$ cat config.mk
export PLATFORM = ihp-sg13g2
export DESIGN_NAME = debounce_filter
export DESIGN_NICKNAME = d
export VERILOG_FILES = /design/src/rtl/debounce_filter_pkg.sv /design/src/rtl/debounce_filter_sync_2ff.sv /design/src/rtl/debounce_filter.sv
export SDC_FILE = /design/constraint.sdc
export NUM_CORES = 1
export LEC_CHECK = 0
export ABC_AREA = 0
export BUFFER_PORTS_ARGS = -buffer_cell sg13g2_buf_1
export CAP_MARGIN = 0
export CORE_AREA = 18 18 81 84
export DETAILED_ROUTE_END_ITERATION = 8
export DIE_AREA = 0 0 99 102
export HOLD_SLACK_MARGIN = 0.12
export PLACE_DENSITY = 0.3
export SETUP_SLACK_MARGIN = 0.3
export SLEW_MARGIN = 30
export SYNTH_ARGS = -nofsm -noshare
export SYNTH_HDL_FRONTEND = slang
export SYNTH_SLANG_ARGS = --single-unit
export TNS_END_PERCENT = 20
$ cat constraint.sdc
create_clock -name clk -period 0.8 [get_ports clk]
set_input_delay 0.04 -clock clk [delete_from_list [all_inputs] [get_ports clk]]
set_output_delay 0.04 -clock clk [all_outputs]
set_load 0.01 [all_outputs]
$ cat src/rtl/debounce_filter_pkg.sv
// Shared FSM encodings and defaults for the debounce filter.
package debounce_filter_pkg;

  typedef enum logic [1:0] {
    IDLE_LOW  = 2'd0,
    WAIT_HIGH = 2'd1,
    IDLE_HIGH = 2'd2,
    WAIT_LOW  = 2'd3
  } db_state_t;

  localparam int DEFAULT_DEBOUNCE_CYCLES = 4;

endpackage

$ cat src/rtl/debounce_filter_sync_2ff.sv
// Two-flop synchronizer bringing the raw button level into the clk domain.
// Both flops reset to RESET_LEVEL so the filter sees a settled level after reset.
module sync_2ff #(
  parameter logic RESET_LEVEL = 1'b0
) (
  input  logic clk,
  input  logic rst,
  input  logic d,
  output logic q
);

  logic meta;

  always_ff @(posedge clk) begin
    if (rst) begin
      meta <= RESET_LEVEL;
      q    <= RESET_LEVEL;
    end else begin
      meta <= d;
      q    <= meta;
    end
  end

endmodule

$ cat src/rtl/debounce_filter.sv
// Debounces a bouncy button: optional 2-flop synchronizer (DEBOUNCE_SYNC_EN) feeding a
// four-state FSM that requires DEBOUNCE_CYCLES consecutive equal samples to change btn_db.
module debounce_filter
  import debounce_filter_pkg::*;
#(
  parameter int   DEBOUNCE_CYCLES = DEFAULT_DEBOUNCE_CYCLES,
  parameter logic RESET_LEVEL     = 1'b0,
  parameter int   CNT_W           = $clog2(DEBOUNCE_CYCLES)
) (
  input  logic clk,
  input  logic rst,
  input  logic btn_in,
  output logic btn_db,
  output logic bouncing
);

  localparam logic [CNT_W-1:0] TERM_CNT  = CNT_W'(DEBOUNCE_CYCLES - 1);
  localparam logic [CNT_W-1:0] ONE_CNT   = CNT_W'(1);
  localparam db_state_t        RST_STATE = RESET_LEVEL ? IDLE_HIGH : IDLE_LOW;

  logic             s;
  db_state_t        state, state_nxt;
  logic [CNT_W-1:0] cnt, cnt_nxt;
  logic             db_nxt;

`ifdef DEBOUNCE_SYNC_EN
  sync_2ff #(.RESET_LEVEL(RESET_LEVEL)) u_sync (
    .clk (clk),
    .rst (rst),
    .d   (btn_in),
    .q   (s)
  );
`else
  assign s = btn_in;
`endif

  always_ff @(posedge clk) begin
    if (rst) begin
      state  <= RST_STATE;
      cnt    <= '0;
      btn_db <= RESET_LEVEL;
    end else begin
      state  <= state_nxt;
      cnt    <= cnt_nxt;
      btn_db <= db_nxt;
    end
  end

  // A reversal of s inside a WAIT state is checked before terminal count,
  // so the sample on the terminal edge decides the outcome.
  always_comb begin
    state_nxt = state;
    cnt_nxt   = cnt;
    db_nxt    = btn_db;
    case (state)
      IDLE_LOW: begin
        if (s) begin
          state_nxt = WAIT_HIGH;
          cnt_nxt   = ONE_CNT;
        end else begin
          cnt_nxt = '0;
        end
      end
      WAIT_HIGH: begin
        if (!s) begin
          state_nxt = IDLE_LOW;
          cnt_nxt   = '0;
        end else if (cnt == TERM_CNT) begin
          state_nxt = IDLE_HIGH;
          db_nxt    = 1'b1;
          cnt_nxt   = '0;
        end else begin
          cnt_nxt = cnt + ONE_CNT;
        end
      end
      IDLE_HIGH: begin
        if (!s) begin
          state_nxt = WAIT_LOW;
          cnt_nxt   = ONE_CNT;
        end else begin
          cnt_nxt = '0;
        end
      end
      WAIT_LOW: begin
        if (s) begin
          state_nxt = IDLE_HIGH;
          cnt_nxt   = '0;
        end else if (cnt == TERM_CNT) begin
          state_nxt = IDLE_LOW;
          db_nxt    = 1'b0;
          cnt_nxt   = '0;
        end else begin
          cnt_nxt = cnt + ONE_CNT;
        end
      end
      default: begin
        state_nxt = RST_STATE;
        cnt_nxt   = '0;
      end
    endcase
  end

  assign bouncing = (state == WAIT_HIGH) || (state == WAIT_LOW);

endmodule

After elaboration in Yosys (flattened, before gate mapping)
Cells that the tools add are included.
{ "word_totals": {"reg_bits": 5, "in_bits": 3, "elab_cells": 39} }
{ "op_classes": {"add_sub_neg": 1, "eq_ne": 12, "n_mux": 18, "reduce_logical": 5} }
{ "op_table": {"columns": ["cell", "count"], "rows": [
  ["two-way mux 2 bit", 9],
  ["case mux 2 bit (4 select lines)", 2],
  ["!= test 2 bit (second input constant)", 6],
  ["equality test 2 bit (second input constant)", 3],
  ["two-way mux 1 bit", 6],
  ["!= test 3 bit (second input constant)", 2],
  ["AND reduction 5 bit", 1],
  ["AND reduction 4 bit", 1],
  ["adder 2 x 1 -> 2 bit (second input constant)", 1],
  ["equality test 2 x 1 -> 1 bit (second input constant)", 1],
  ["logical NOT 2 bit", 1],
  ["case mux 1 bit (2 select lines)", 1],
  ["nonzero test 2 bit", 1],
  ["logical OR 1 bit", 1]
]} }

Depth between registers and ports, before layout
Gate-level depths: netlist of the first run.
{ "logic_depth": {"ltp_word": 4, "ltp_mapped": 3, "mapped_depth_nobuf": 3} }

Least setup slack after synthesis of the first run
OpenSTA, ideal clock, no wires.
{ "synth_timing": {"kind": "reg2reg", "from": "register state[0]", "to": "register btn_db", "setup_time_ps": 122, "arrival_ps": 531, "required_time_ps": 678, "slack_ps": 147, "path_stages_with_launch": 4, "path_cell_list": "dfrbpq_1 > nand4_1 > a21o_1 > a21oi_1"} }
{ "synth_between": {"elab_chain_len": 3, "word_cells_on_any_way": 9, "cone_classes": "eq/ne: 6; mux: 1; reduce/logical: 2"} }
{ "synth_lines": {"columns": ["element", "line", "source"], "rows": [
  ["from (decl)", "debounce_filter.sv:22", "db_state_t state, state_nxt;"],
  ["from (signal assigned)", "debounce_filter.sv:43", "state <= state_nxt;"],
  ["equality test 2 bit / equality test 2 x 1 -> 1 bit (equally long branches)", "debounce_filter.sv:55", "case (state)"],
  ["!= test 2 bit (no source line) / nonzero test 2 bit (equally long branches)", null, null],
  ["AND reduction 5 bit (no source line)", null, null],
  ["to (signal assigned)", "debounce_filter.sv:45", "btn_db <= db_nxt;"],
  ["to (decl)", "debounce_filter.sv:13", "output logic btn_db,"]
]} }
Parallel ways exist; a longest one is shown, timed or not.
A chain may end at the register's enable or synchronous reset.

Worst setup path in the final report of the first run
Ends and elaborated chain as after synthesis.

==> impl_metrics.env, run 1 <==
export IMPL_status="finished clean"
export IMPL_grt_use_metal2_pct=2.87
export IMPL_start_util_pct=9.95
export IMPL_min_path_type="in2reg"
export IMPL_worst_pin_slew_ps=119
export IMPL_grt_pass1_vias=167
export IMPL_syn_inst=21
export IMPL_nWellTaps=0
export IMPL_drv_fanout=0
export IMPL_drv_cap=0
export IMPL_r2r_setup_slack_ps=120
export IMPL_finalMaxSlewViolations=0
export IMPL_min_period_ps=680
export IMPL_die_h_um=102
export IMPL_globalplace_congestion=0.436
export IMPL_htree_levels=1
export IMPL_grt_max_degree=6
export IMPL_clk_latency_ps=140
export IMPL_slew_headroom_pct=95.3
export IMPL_io_buffers=4
export IMPL_total_power_uw=527
export IMPL_syn_cell_area_um2=399
export IMPL_crit_arrival_ps=700
export IMPL_vias=160
export IMPL_die_area_um2=10100
export IMPL_tritoncts_num_buffers=3
export IMPL_vias_per_cell=4.32
export IMPL_cts_num_sinks=5
export IMPL_reg2reg_depth=3
export IMPL_antenna_left=0
export IMPL_cp_data_required_time_ps=820
export IMPL_cts_tree="done"
export IMPL_cts_root_buf="buf_2"
export IMPL_die_width_um=99
export IMPL_min_to="btn_db"
export IMPL_hold_violations=0
export IMPL_yosysUniqueCellTypes=14
export IMPL_first_pass_iters=2
export IMPL_wirelength_um=698
export IMPL_synth_seq_area_share_pct=61.4
export IMPL_wl_per_cell_um=18.9
export IMPL_setup_viol=0
export IMPL_clock_skew_ps=4.75
export IMPL_peakVddDrop_v=0.00258
export IMPL_final_layout_size_suffix_gt1_share_pct=18.9
export IMPL_syn_avg_cell_area_um2=19.0
export IMPL_use_metal4_pct=0
export IMPL_leakage_nw=216
export IMPL_hold_start="rst"
export IMPL_rsz0062_at_grt="true"
export IMPL_drc=0
export IMPL_pin_count=5
export IMPL_dp_final_hpwl_um=515
export IMPL_rr_endpoint="btn_db"
export IMPL_clockBufferDepth=2
export IMPL_synth_seq_cells=5
export IMPL_grt_pass1_wl_um=979
export IMPL_overflow=0
export IMPL_p_per_area_nw_per_um2=994
export IMPL_fp_row_count=17
export IMPL_fmax_mhz=1470
export IMPL_min_path_cells=2
export IMPL_worstSetupStartpointType="register"
export IMPL_core_area_um2=4010
export IMPL_path_class="reg2reg"
export IMPL_fillers=310
export IMPL_period_share_pct=85.1
export IMPL_fin_util_pct=13.2
export IMPL_regToRegStartpoint="state[0]"
export IMPL_top_usage_layer="Metal2"
export IMPL_fin_hold_ws_ps=53.9
export IMPL_antenna_found_initial=0
export IMPL_diodes=0
export IMPL_crit_fanout=5
export IMPL_drt_initial_drc_count=4
export IMPL_clkTransAtPathRegs_ps=40
export IMPL_grt_use_metal3_pct=1.56
export IMPL_area_growth_pct=32.7
export IMPL_yosysWarningCount=1
export IMPL_setup_tns_ps=0
export IMPL_grt_usage_pct=1.07
export IMPL_critPathCaptureType="register"
export IMPL_fin_nets=41
==> Yosys cell counts, drive strengths merged <==
master	count	share of area [%]
dfrbpq	5	61
a21oi	2	4.5
and2	2	4.5
nand2	2	3.6
a21o	1	3.2
and3	1	3.2
inv	1	1.4
nand3	1	2.3
nand4	1	2.7
nor2	1	1.8
o21ai	1	2.3
tiehi	1	1.8
xnor2	1	3.6
xor2	1	3.6
==> final cells by class <==
class	instances	area [um2]	share of cell area [%]
inverter	1	5.44	1.03
clock inverter	1	5.44	1.03
sequential	5	250	47.3
timing repair buffer	8	58.1	11.0
tie	5	36.3	6.85
multi-input combinational	14	147	27.7
clock buffer	3	27.2	5.14
==> kinds of logic (layout without fill, tap and decap cells) <==
family / count (synthesis) / count (layout) / share of synthesized area [%]
other: 1 / 5 / 1.82
AND/OR/NAND/NOR: 8 / 8 / 18.2
XOR/XNOR: 2 / 2 / 7.27
buffers and inverters: 1 / 13 / 1.36
AO/OA/AOI/OAI: 4 / 4 / 10.0
flip-flops: 5 / 5 / 61.4
==> worst max-delay path, cell delays in order (launching register included) <==
cell,delay [ps]
dfrbpq_2,200
nand4_1,130
a21o_1,160
a21oi_2,60
==> report_power, final <==
group,switching (mW),internal (mW),total (mW)
logic,0.0152,0.0128,0.0280
registers,0.00572,0.352,0.358
clock network,0.0630,0.0772,0.140
total,0.0840,0.442,0.527
==> through the flow <==
stage                     instance area (um2)  setup WS (ps)  cells
after global placement                    461            102     29
final                                     530            120     37
after global routing                      530           82.0     37
after CTS                                 501            114     34
after floorplan                           432            174     25
after detailed placement                  461            108     29
==> registers in the layout, summed over array words and instances (netlist names) <==
signal	count
btn_db	1
cnt	2
state	2
==> timing repair <==
action	CTS	global route
gates cloned	0	0
pin swaps	1	3
hold endpoints to repair	2	2
setup buffers	1	3
resized for setup	0	2
setup endpoints to repair	6	7
==> metal layers <==
| layer | wire, um | up-vias |
|---|---|---|
| Metal5 | 0 | - |
| Metal4 | 0 | 0 |
| Metal3 | 240 | 0 |
| Metal2 | 458 | 60 |
| Metal1 | - | 100 |
==> how the worst max path moves through the flow <==
stage	cells after the start	endpoint	slack, ps	start
after floorplan	3	btn_db	170	state[0]
after global placement	3	btn_db	100	cnt[1]
after detailed placement	3	btn_db	110	cnt[1]
after CTS	3	btn_db	110	cnt[0]
after global routing	3	btn_db	80	state[0]
final	3	btn_db	120	state[0]
==> placed cells by master (no fill, tap or decap), types with 2 or more instances in the layout <==
cell	count
inv_1	2
dfrbpq_1	2
tiehi	5
and2_1	2
nand2_1	2
buf_1	8
dfrbpq_2	3
buf_2	3
Note: power is estimated with default switching activity, not from simulation.
==> run 2, diff against run 1 <==
--- a/config.mk
+++ b/config.mk
@@ -8,6 +8,8 @@
 export ABC_AREA = 0
 export BUFFER_PORTS_ARGS = -buffer_cell sg13g2_buf_1
 export CAP_MARGIN = 0
+export CELL_PAD_IN_SITES_DETAIL_PLACEMENT = 0
+export CELL_PAD_IN_SITES_GLOBAL_PLACEMENT = 1
 export CORE_AREA = 18 18 81 84
 export DETAILED_ROUTE_END_ITERATION = 8
 export DIE_AREA = 0 0 99 102
==> impl_metrics.env, run 2 (synthesized netlist as in run 1, its figures left out) <==
export IMPL_core_area_um2=4010
export IMPL_reg2reg_depth=3
export IMPL_cp_depth=3
export IMPL_fmax_mhz=1470
export IMPL_hold_violations=0
export IMPL_cts_tree="done"
export IMPL_cp_data_required_time_ps=830
export IMPL_clockBufferDepth=2
export IMPL_drt_initial_drc_count=5
export IMPL_startpoint="cnt[1]"
export IMPL_diodes=0
export IMPL_worstSetupStartpointType="register"
export IMPL_vias_per_cell=4.69
export IMPL_leakage_nw=215
export IMPL_setup_tns_ps=0
export IMPL_die_area_um2=10100
export IMPL_globalplace_congestion=0.451
export IMPL_crit_arrival_ps=710
export IMPL_peakVddDrop_v=0.00213
export IMPL_grt_pass1_wl_um=1170
export IMPL_clock_skew_ps=4.79
export IMPL_start_util_pct=9.95
export IMPL_clkTransAtPathRegs_ps=40
export IMPL_layout_commonest_cell="buf_1"
export IMPL_tritoncts_num_buffers=3
export IMPL_worst_pin_slew_ps=126
export IMPL_vias=183
export IMPL_final_layout_size_suffix_gt1_share_pct=23.1
export IMPL_grt_pass1_vias=190
export IMPL_min_path_type="in2reg"
export IMPL_nWellTaps=0
export IMPL_drv_cap=0
export IMPL_finalMaxSlewViolations=0
export IMPL_grt_max_degree=4
export IMPL_fillers=308
export IMPL_fin_nets=43
export IMPL_post_place_ws_ps=103
export IMPL_crit_fanout=3
export IMPL_htree_levels=1
export IMPL_rr_endpoint="btn_db"
export IMPL_wirelength_um=763
export IMPL_clk_latency_ps=150
export IMPL_layout_setup_ws_ps=122
export IMPL_io_buffers=4
export IMPL_drv_fanout=0
export IMPL_regToRegStartpoint="cnt[1]"
export IMPL_rsz0062_at_grt="true"
export IMPL_path_cells="nand4_1 -> a21o_1 -> a21oi_2"
export IMPL_cpMaxStageDelayCell="dfrbpq_2"
export IMPL_area_growth_pct=37.7
export IMPL_cts_num_sinks=5
export IMPL_min_period_ps=678
export IMPL_first_pass_iters=2
export IMPL_r2r_setup_slack_ps=120
export IMPL_period_share_pct=84.8
export IMPL_antenna_left=0
export IMPL_path_class="reg2reg"
export IMPL_cp_endpoint="btn_db"
export IMPL_wl_per_cell_um=19.6
export IMPL_dp_final_hpwl_um=538
export IMPL_antenna_found_initial=0
export IMPL_final_cell_mix="buf_1, tiehi, dfrbpq_2"
export IMPL_critPathCaptureType="register"
export IMPL_slowest_delay_ps=200
export IMPL_grt_usage_pct=1.19
export IMPL_status="finished clean"
export IMPL_slew_headroom_pct=95.0
export IMPL_setup_viol=0
export IMPL_die_h_um=102
export IMPL_pin_count=5
export IMPL_die_width_um=99
export IMPL_cts_root_buf="buf_2"
export IMPL_reg_top3="cnt: 2 flops, state: 2 flops, btn_db: 1 flops"
export IMPL_path_buf_inv=0
export IMPL_overflow=0
export IMPL_fp_row_count=17
export IMPL_p_per_area_nw_per_um2=986
export IMPL_drc=0
export IMPL_cp_top_family="compound AO/OA/AOI/OAI gates"
## run 2: cell types whose count changed in the layout (fill, tap and decap cells not counted)
| cell | before | now |
|---|---|---|
| buf_1 | 8 | 10 |
| dfrbpq_1 | 2 | 1 |
| dfrbpq_2 | 3 | 4 |
| nor2_1 | 1 | 0 |
| nor2_2 | 0 | 1 |
## run 2: layer usage
layer   track usage (%)  wire length [um]  vias up
Metal2             2.21               328       79
Metal5                0                 0        -
Metal1                -                 -      104
Metal4                0                 0        0
Metal3             2.49               435        0
## run 2: area by class of cell
cell class	count	area, um2	area share (%)
Inverter	1	5.44	0.990
Tie cell	5	36.3	6.60
Clock inverter	1	5.44	0.990
Clock buffer	3	27.2	4.95
Sequential cell	5	252	45.9
Timing Repair Buffer	10	72.6	13.2
Multi-Input combinational cell	14	151	27.4
## run 2: where the power goes
group | total (mW) | switching [mW] | internal [mW]
clock network | 0.154 | 0.0759 | 0.0776
registers | 0.357 | 0.00453 | 0.352
logic | 0.0318 | 0.0177 | 0.0141
total | 0.542 | 0.0981 | 0.444
## run 2: through the flow
| step | power (mW) | cells | hold slack [ps] | cell area, um2 | util, % |
|---|---|---|---|---|---|
| global route | 0.569 | 39 | 57.2 | 550 | 13.7 |
| floorplan | 0.376 | 25 | 92.7 | 432 | - |
| detailed placement | 0.387 | 29 | 194 | 461 | 11.5 |
| global placement | 0.387 | 29 | 193 | 461 | 11.5 |
| CTS | 0.544 | 36 | 44.6 | 521 | 13.0 |
| finish | 0.542 | 39 | 55.6 | 550 | 13.7 |
## run 2: worst min path at each step
stage               startpoint        to  slack (ps)  cells after the start
finish                     rst    btn_db          60                      2
global placement           rst    btn_db         190                      2
CTS                        rst  state[1]          40                      2
global route               rst    btn_db          60                      2
floorplan                  rst    btn_db          90                      1
detailed placement         rst    btn_db         190                      2
## run 2: repair_timing
item	4_1_cts	5_1_grt
setup buffers	3	3
pin swaps	2	5
gates resized for setup	2	2
setup endpoints to repair	7	7
gates cloned	0	0
hold endpoints to repair	2	2
==> run 3, diff against run 2 <==
--- a/config.mk
+++ b/config.mk
@@ -5,7 +5,7 @@
 export SDC_FILE = /design/constraint.sdc
 export NUM_CORES = 1
 export LEC_CHECK = 0
-export ABC_AREA = 0
+export ABC_AREA = 1
 export BUFFER_PORTS_ARGS = -buffer_cell sg13g2_buf_1
 export CAP_MARGIN = 0
 export CELL_PAD_IN_SITES_DETAIL_PLACEMENT = 0
@@ -14,7 +14,7 @@
 export DETAILED_ROUTE_END_ITERATION = 8
 export DIE_AREA = 0 0 99 102
 export HOLD_SLACK_MARGIN = 0.12
-export PLACE_DENSITY = 0.3
+export PLACE_DENSITY = 0.32
 export SETUP_SLACK_MARGIN = 0.3
 export SLEW_MARGIN = 30
 export SYNTH_ARGS = -nofsm -noshare
==> impl_metrics.env, run 3 <==
export IMPL_worstSetupStartpointType="register"
export IMPL_clk_latency_ps=140
export IMPL_antenna_found_initial=0
export IMPL_vias_per_cell=4.30
export IMPL_yosysMostFrequentCell="nor2_1"
export IMPL_overflow=0
export IMPL_cts_root_buf="buf_2"
export IMPL_syn_cell_area_um2=464
export IMPL_yosys_area_top_type="dfrbpq_1"
export IMPL_layout_setup_ws_ps=156
export IMPL_metal2Wirelength_um=446
export IMPL_fin_nets=50
export IMPL_power_internal_uw=434
export IMPL_grt_max_degree=7
export IMPL_pwr_share_seq_pct=67.9
export IMPL_synth_seq_area_share_pct=52.7
export IMPL_dp_final_hpwl_um=610
export IMPL_placed_area_um2=526
export IMPL_core_area_um2=4010
export IMPL_diodes=0
export IMPL_metal4_length_um=0
export IMPL_pin_count=5
export IMPL_tritoncts_num_buffers=3
export IMPL_p_per_area_nw_per_um2=830
export IMPL_antenna_left=0
export IMPL_drc=0
export IMPL_nWellTaps=0
export IMPL_yosysUniqueCellTypes=14
export IMPL_io_buffers=4
export IMPL_stdcell_count=46
export IMPL_post_place_ws_ps=176
export IMPL_die_width_um=99
export IMPL_slew_headroom_pct=95.7
export IMPL_hold_violations=0
export IMPL_fp_row_count=17
export IMPL_reg_top3="cnt: 2 flops, state: 2 flops, btn_db: 1 flops"
export IMPL_rsz0062_at_grt="true"
export IMPL_grt_pass1_vias=221
export IMPL_die_area_um2=10100
export IMPL_wirelength_um=806
export IMPL_cts_tree="done"
export IMPL_syn_inst=30
export IMPL_synth_ff_type="dfrbpq_1"
export IMPL_grt_pass1_wl_um=1330
export IMPL_crit_arrival_ps=670
export IMPL_synth_seq_cells=5
export IMPL_die_h_um=102
export IMPL_place_inst=38
export IMPL_synth_top_cell_area_share_pct=52.7
export IMPL_clockBufferDepth=2
export IMPL_combinationalPowerShare_pct=4.7
export IMPL_final_layout_size_suffix_gt1_share_pct=34.8
export IMPL_first_pass_iters=2
export IMPL_status="finished clean"
export IMPL_muxShareOfSynthArea_pct=0
export IMPL_fmax_mhz=1550
export IMPL_synth_compound_area_share_pct=1.95
export IMPL_yosys_top_cells_area="dfrbpq_1, nor2_1, nand2_2"
export IMPL_metal3_length_um=359
export IMPL_start_util_pct=11.6
export IMPL_leakage_nw=211
export IMPL_min_path_type="in2reg"
export IMPL_synth_xor_area_share_pct=6.25
export IMPL_p_sw_uw=82.6
export IMPL_drv_fanout=0
export IMPL_drt_initial_drc_count=6
export IMPL_drv_cap=0
export IMPL_clkTransAtPathRegs_ps=40
export IMPL_cp_data_required_time_ps=820
export IMPL_path_class="reg2reg"
export IMPL_setup_viol=0
export IMPL_wl_per_cell_um=17.5
export IMPL_switching_share_pct=16.0
export IMPL_synth_comb_area_leader="simple AND/OR/NAND/NOR gates"
export IMPL_min_period_ps=644
export IMPL_grt_usage_pct=1.39
export IMPL_vias=198
export IMPL_period_share_pct=80.5
export IMPL_yosysWarningCount=1
export IMPL_worst_pin_slew_ps=109
export IMPL_globalplace_congestion=0.455
export IMPL_crit_fanout=4
export IMPL_final_cell_area_um2=622
export IMPL_critPathCaptureType="register"
export IMPL_area_growth_pct=34.0
export IMPL_cts_num_sinks=5
export IMPL_peakVddDrop_v=0.00180
export IMPL_synth_simple_area_share_pct=35.2
export IMPL_synth_common_cells="nor2_1, dfrbpq_1"
export IMPL_finalMaxSlewViolations=0
export IMPL_final_cell_mix="nor2_1, buf_1, tiehi"
export IMPL_clock_skew_ps=3.72
export IMPL_htree_levels=1
export IMPL_syn_avg_cell_area_um2=15.5
export IMPL_power_share_clock_pct=27.4
export IMPL_fin_util_pct=15.5
export IMPL_setup_tns_ps=0
==> run 3: cell count changes after synthesis, moves of 2 or more <==
cell / change
nor2_1: +7
and2_1: -2
nand2_2: +2
nor2b_1: +2
==> run 3: final cells by class <==
type                            count  area (um2)
Fill cell                         307        3390
Clock buffer                        3        27.2
Multi-Input combinational cell     22         214
Tie cell                            5        36.3
Inverter                            2        10.9
Clock inverter                      1        5.44
Sequential cell                     5         252
Timing Repair Buffer                8        76.2
==> run 3: worst paths after layout <==
check / from / endpoint / slack, ps / depth (start not counted)
max: state[1] / btn_db / 160 / 5
min: rst / state[1] / 30 / 2
max reg2reg: state[1] / btn_db / 160 / 5
min reg2reg: cnt[0] / cnt[0] / 300 / 1
==> run 3: critical path: stages (launching register included) <==
cell and delay (ps):
dfrbpq_2 210, buf_8 80, xnor2_1 80, nor2_1 70
nor2b_1 50, nor2_2 40
==> run 3: routing by layer <==
metal   share of wire [%]  track usage [%]  vias to the layer above
Metal2                 55             3.62                       75
Metal1                  -                -                      123
Metal3                 45             2.08                        0
Metal4                  0                0                        0
Metal5                  0                0                        -
==> run 3: power by group through the flow <==
stage               logic (mW)  registers [mW]  clock network, mW
floorplan               0.0125           0.352                  0
global placement        0.0206           0.353                  0
detailed placement      0.0202           0.353                  0
CTS                     0.0234           0.350              0.148
global route            0.0285           0.351              0.162
finish                  0.0245           0.351              0.141
==> run 3: cells by family (layout without fill, tap and decap cells) <==
logic type / after synthesis / after routing
AND/OR/NAND/NOR: 19 / 19
XOR/XNOR: 2 / 2
other: 1 / 5
flip-flops: 5 / 5
buffers and inverters: 2 / 14
AO/OA/AOI/OAI: 1 / 1
==> run 3: per-stage QoR <==
step	power [mW]	hold slack [ps]
floorplan	0.365	98.7
global placement	0.374	179
detailed placement	0.373	178
CTS	0.522	22.5
global route	0.541	35.0
finish	0.516	26.5
==> run 3: repair_timing <==
action,4_1_cts,5_1_grt
gates cloned,0,0
resized for setup,3,4
pin swaps,2,3
endpoints found under the setup margin,6,6
endpoints found under the hold margin,1,1
setup buffers,3,1
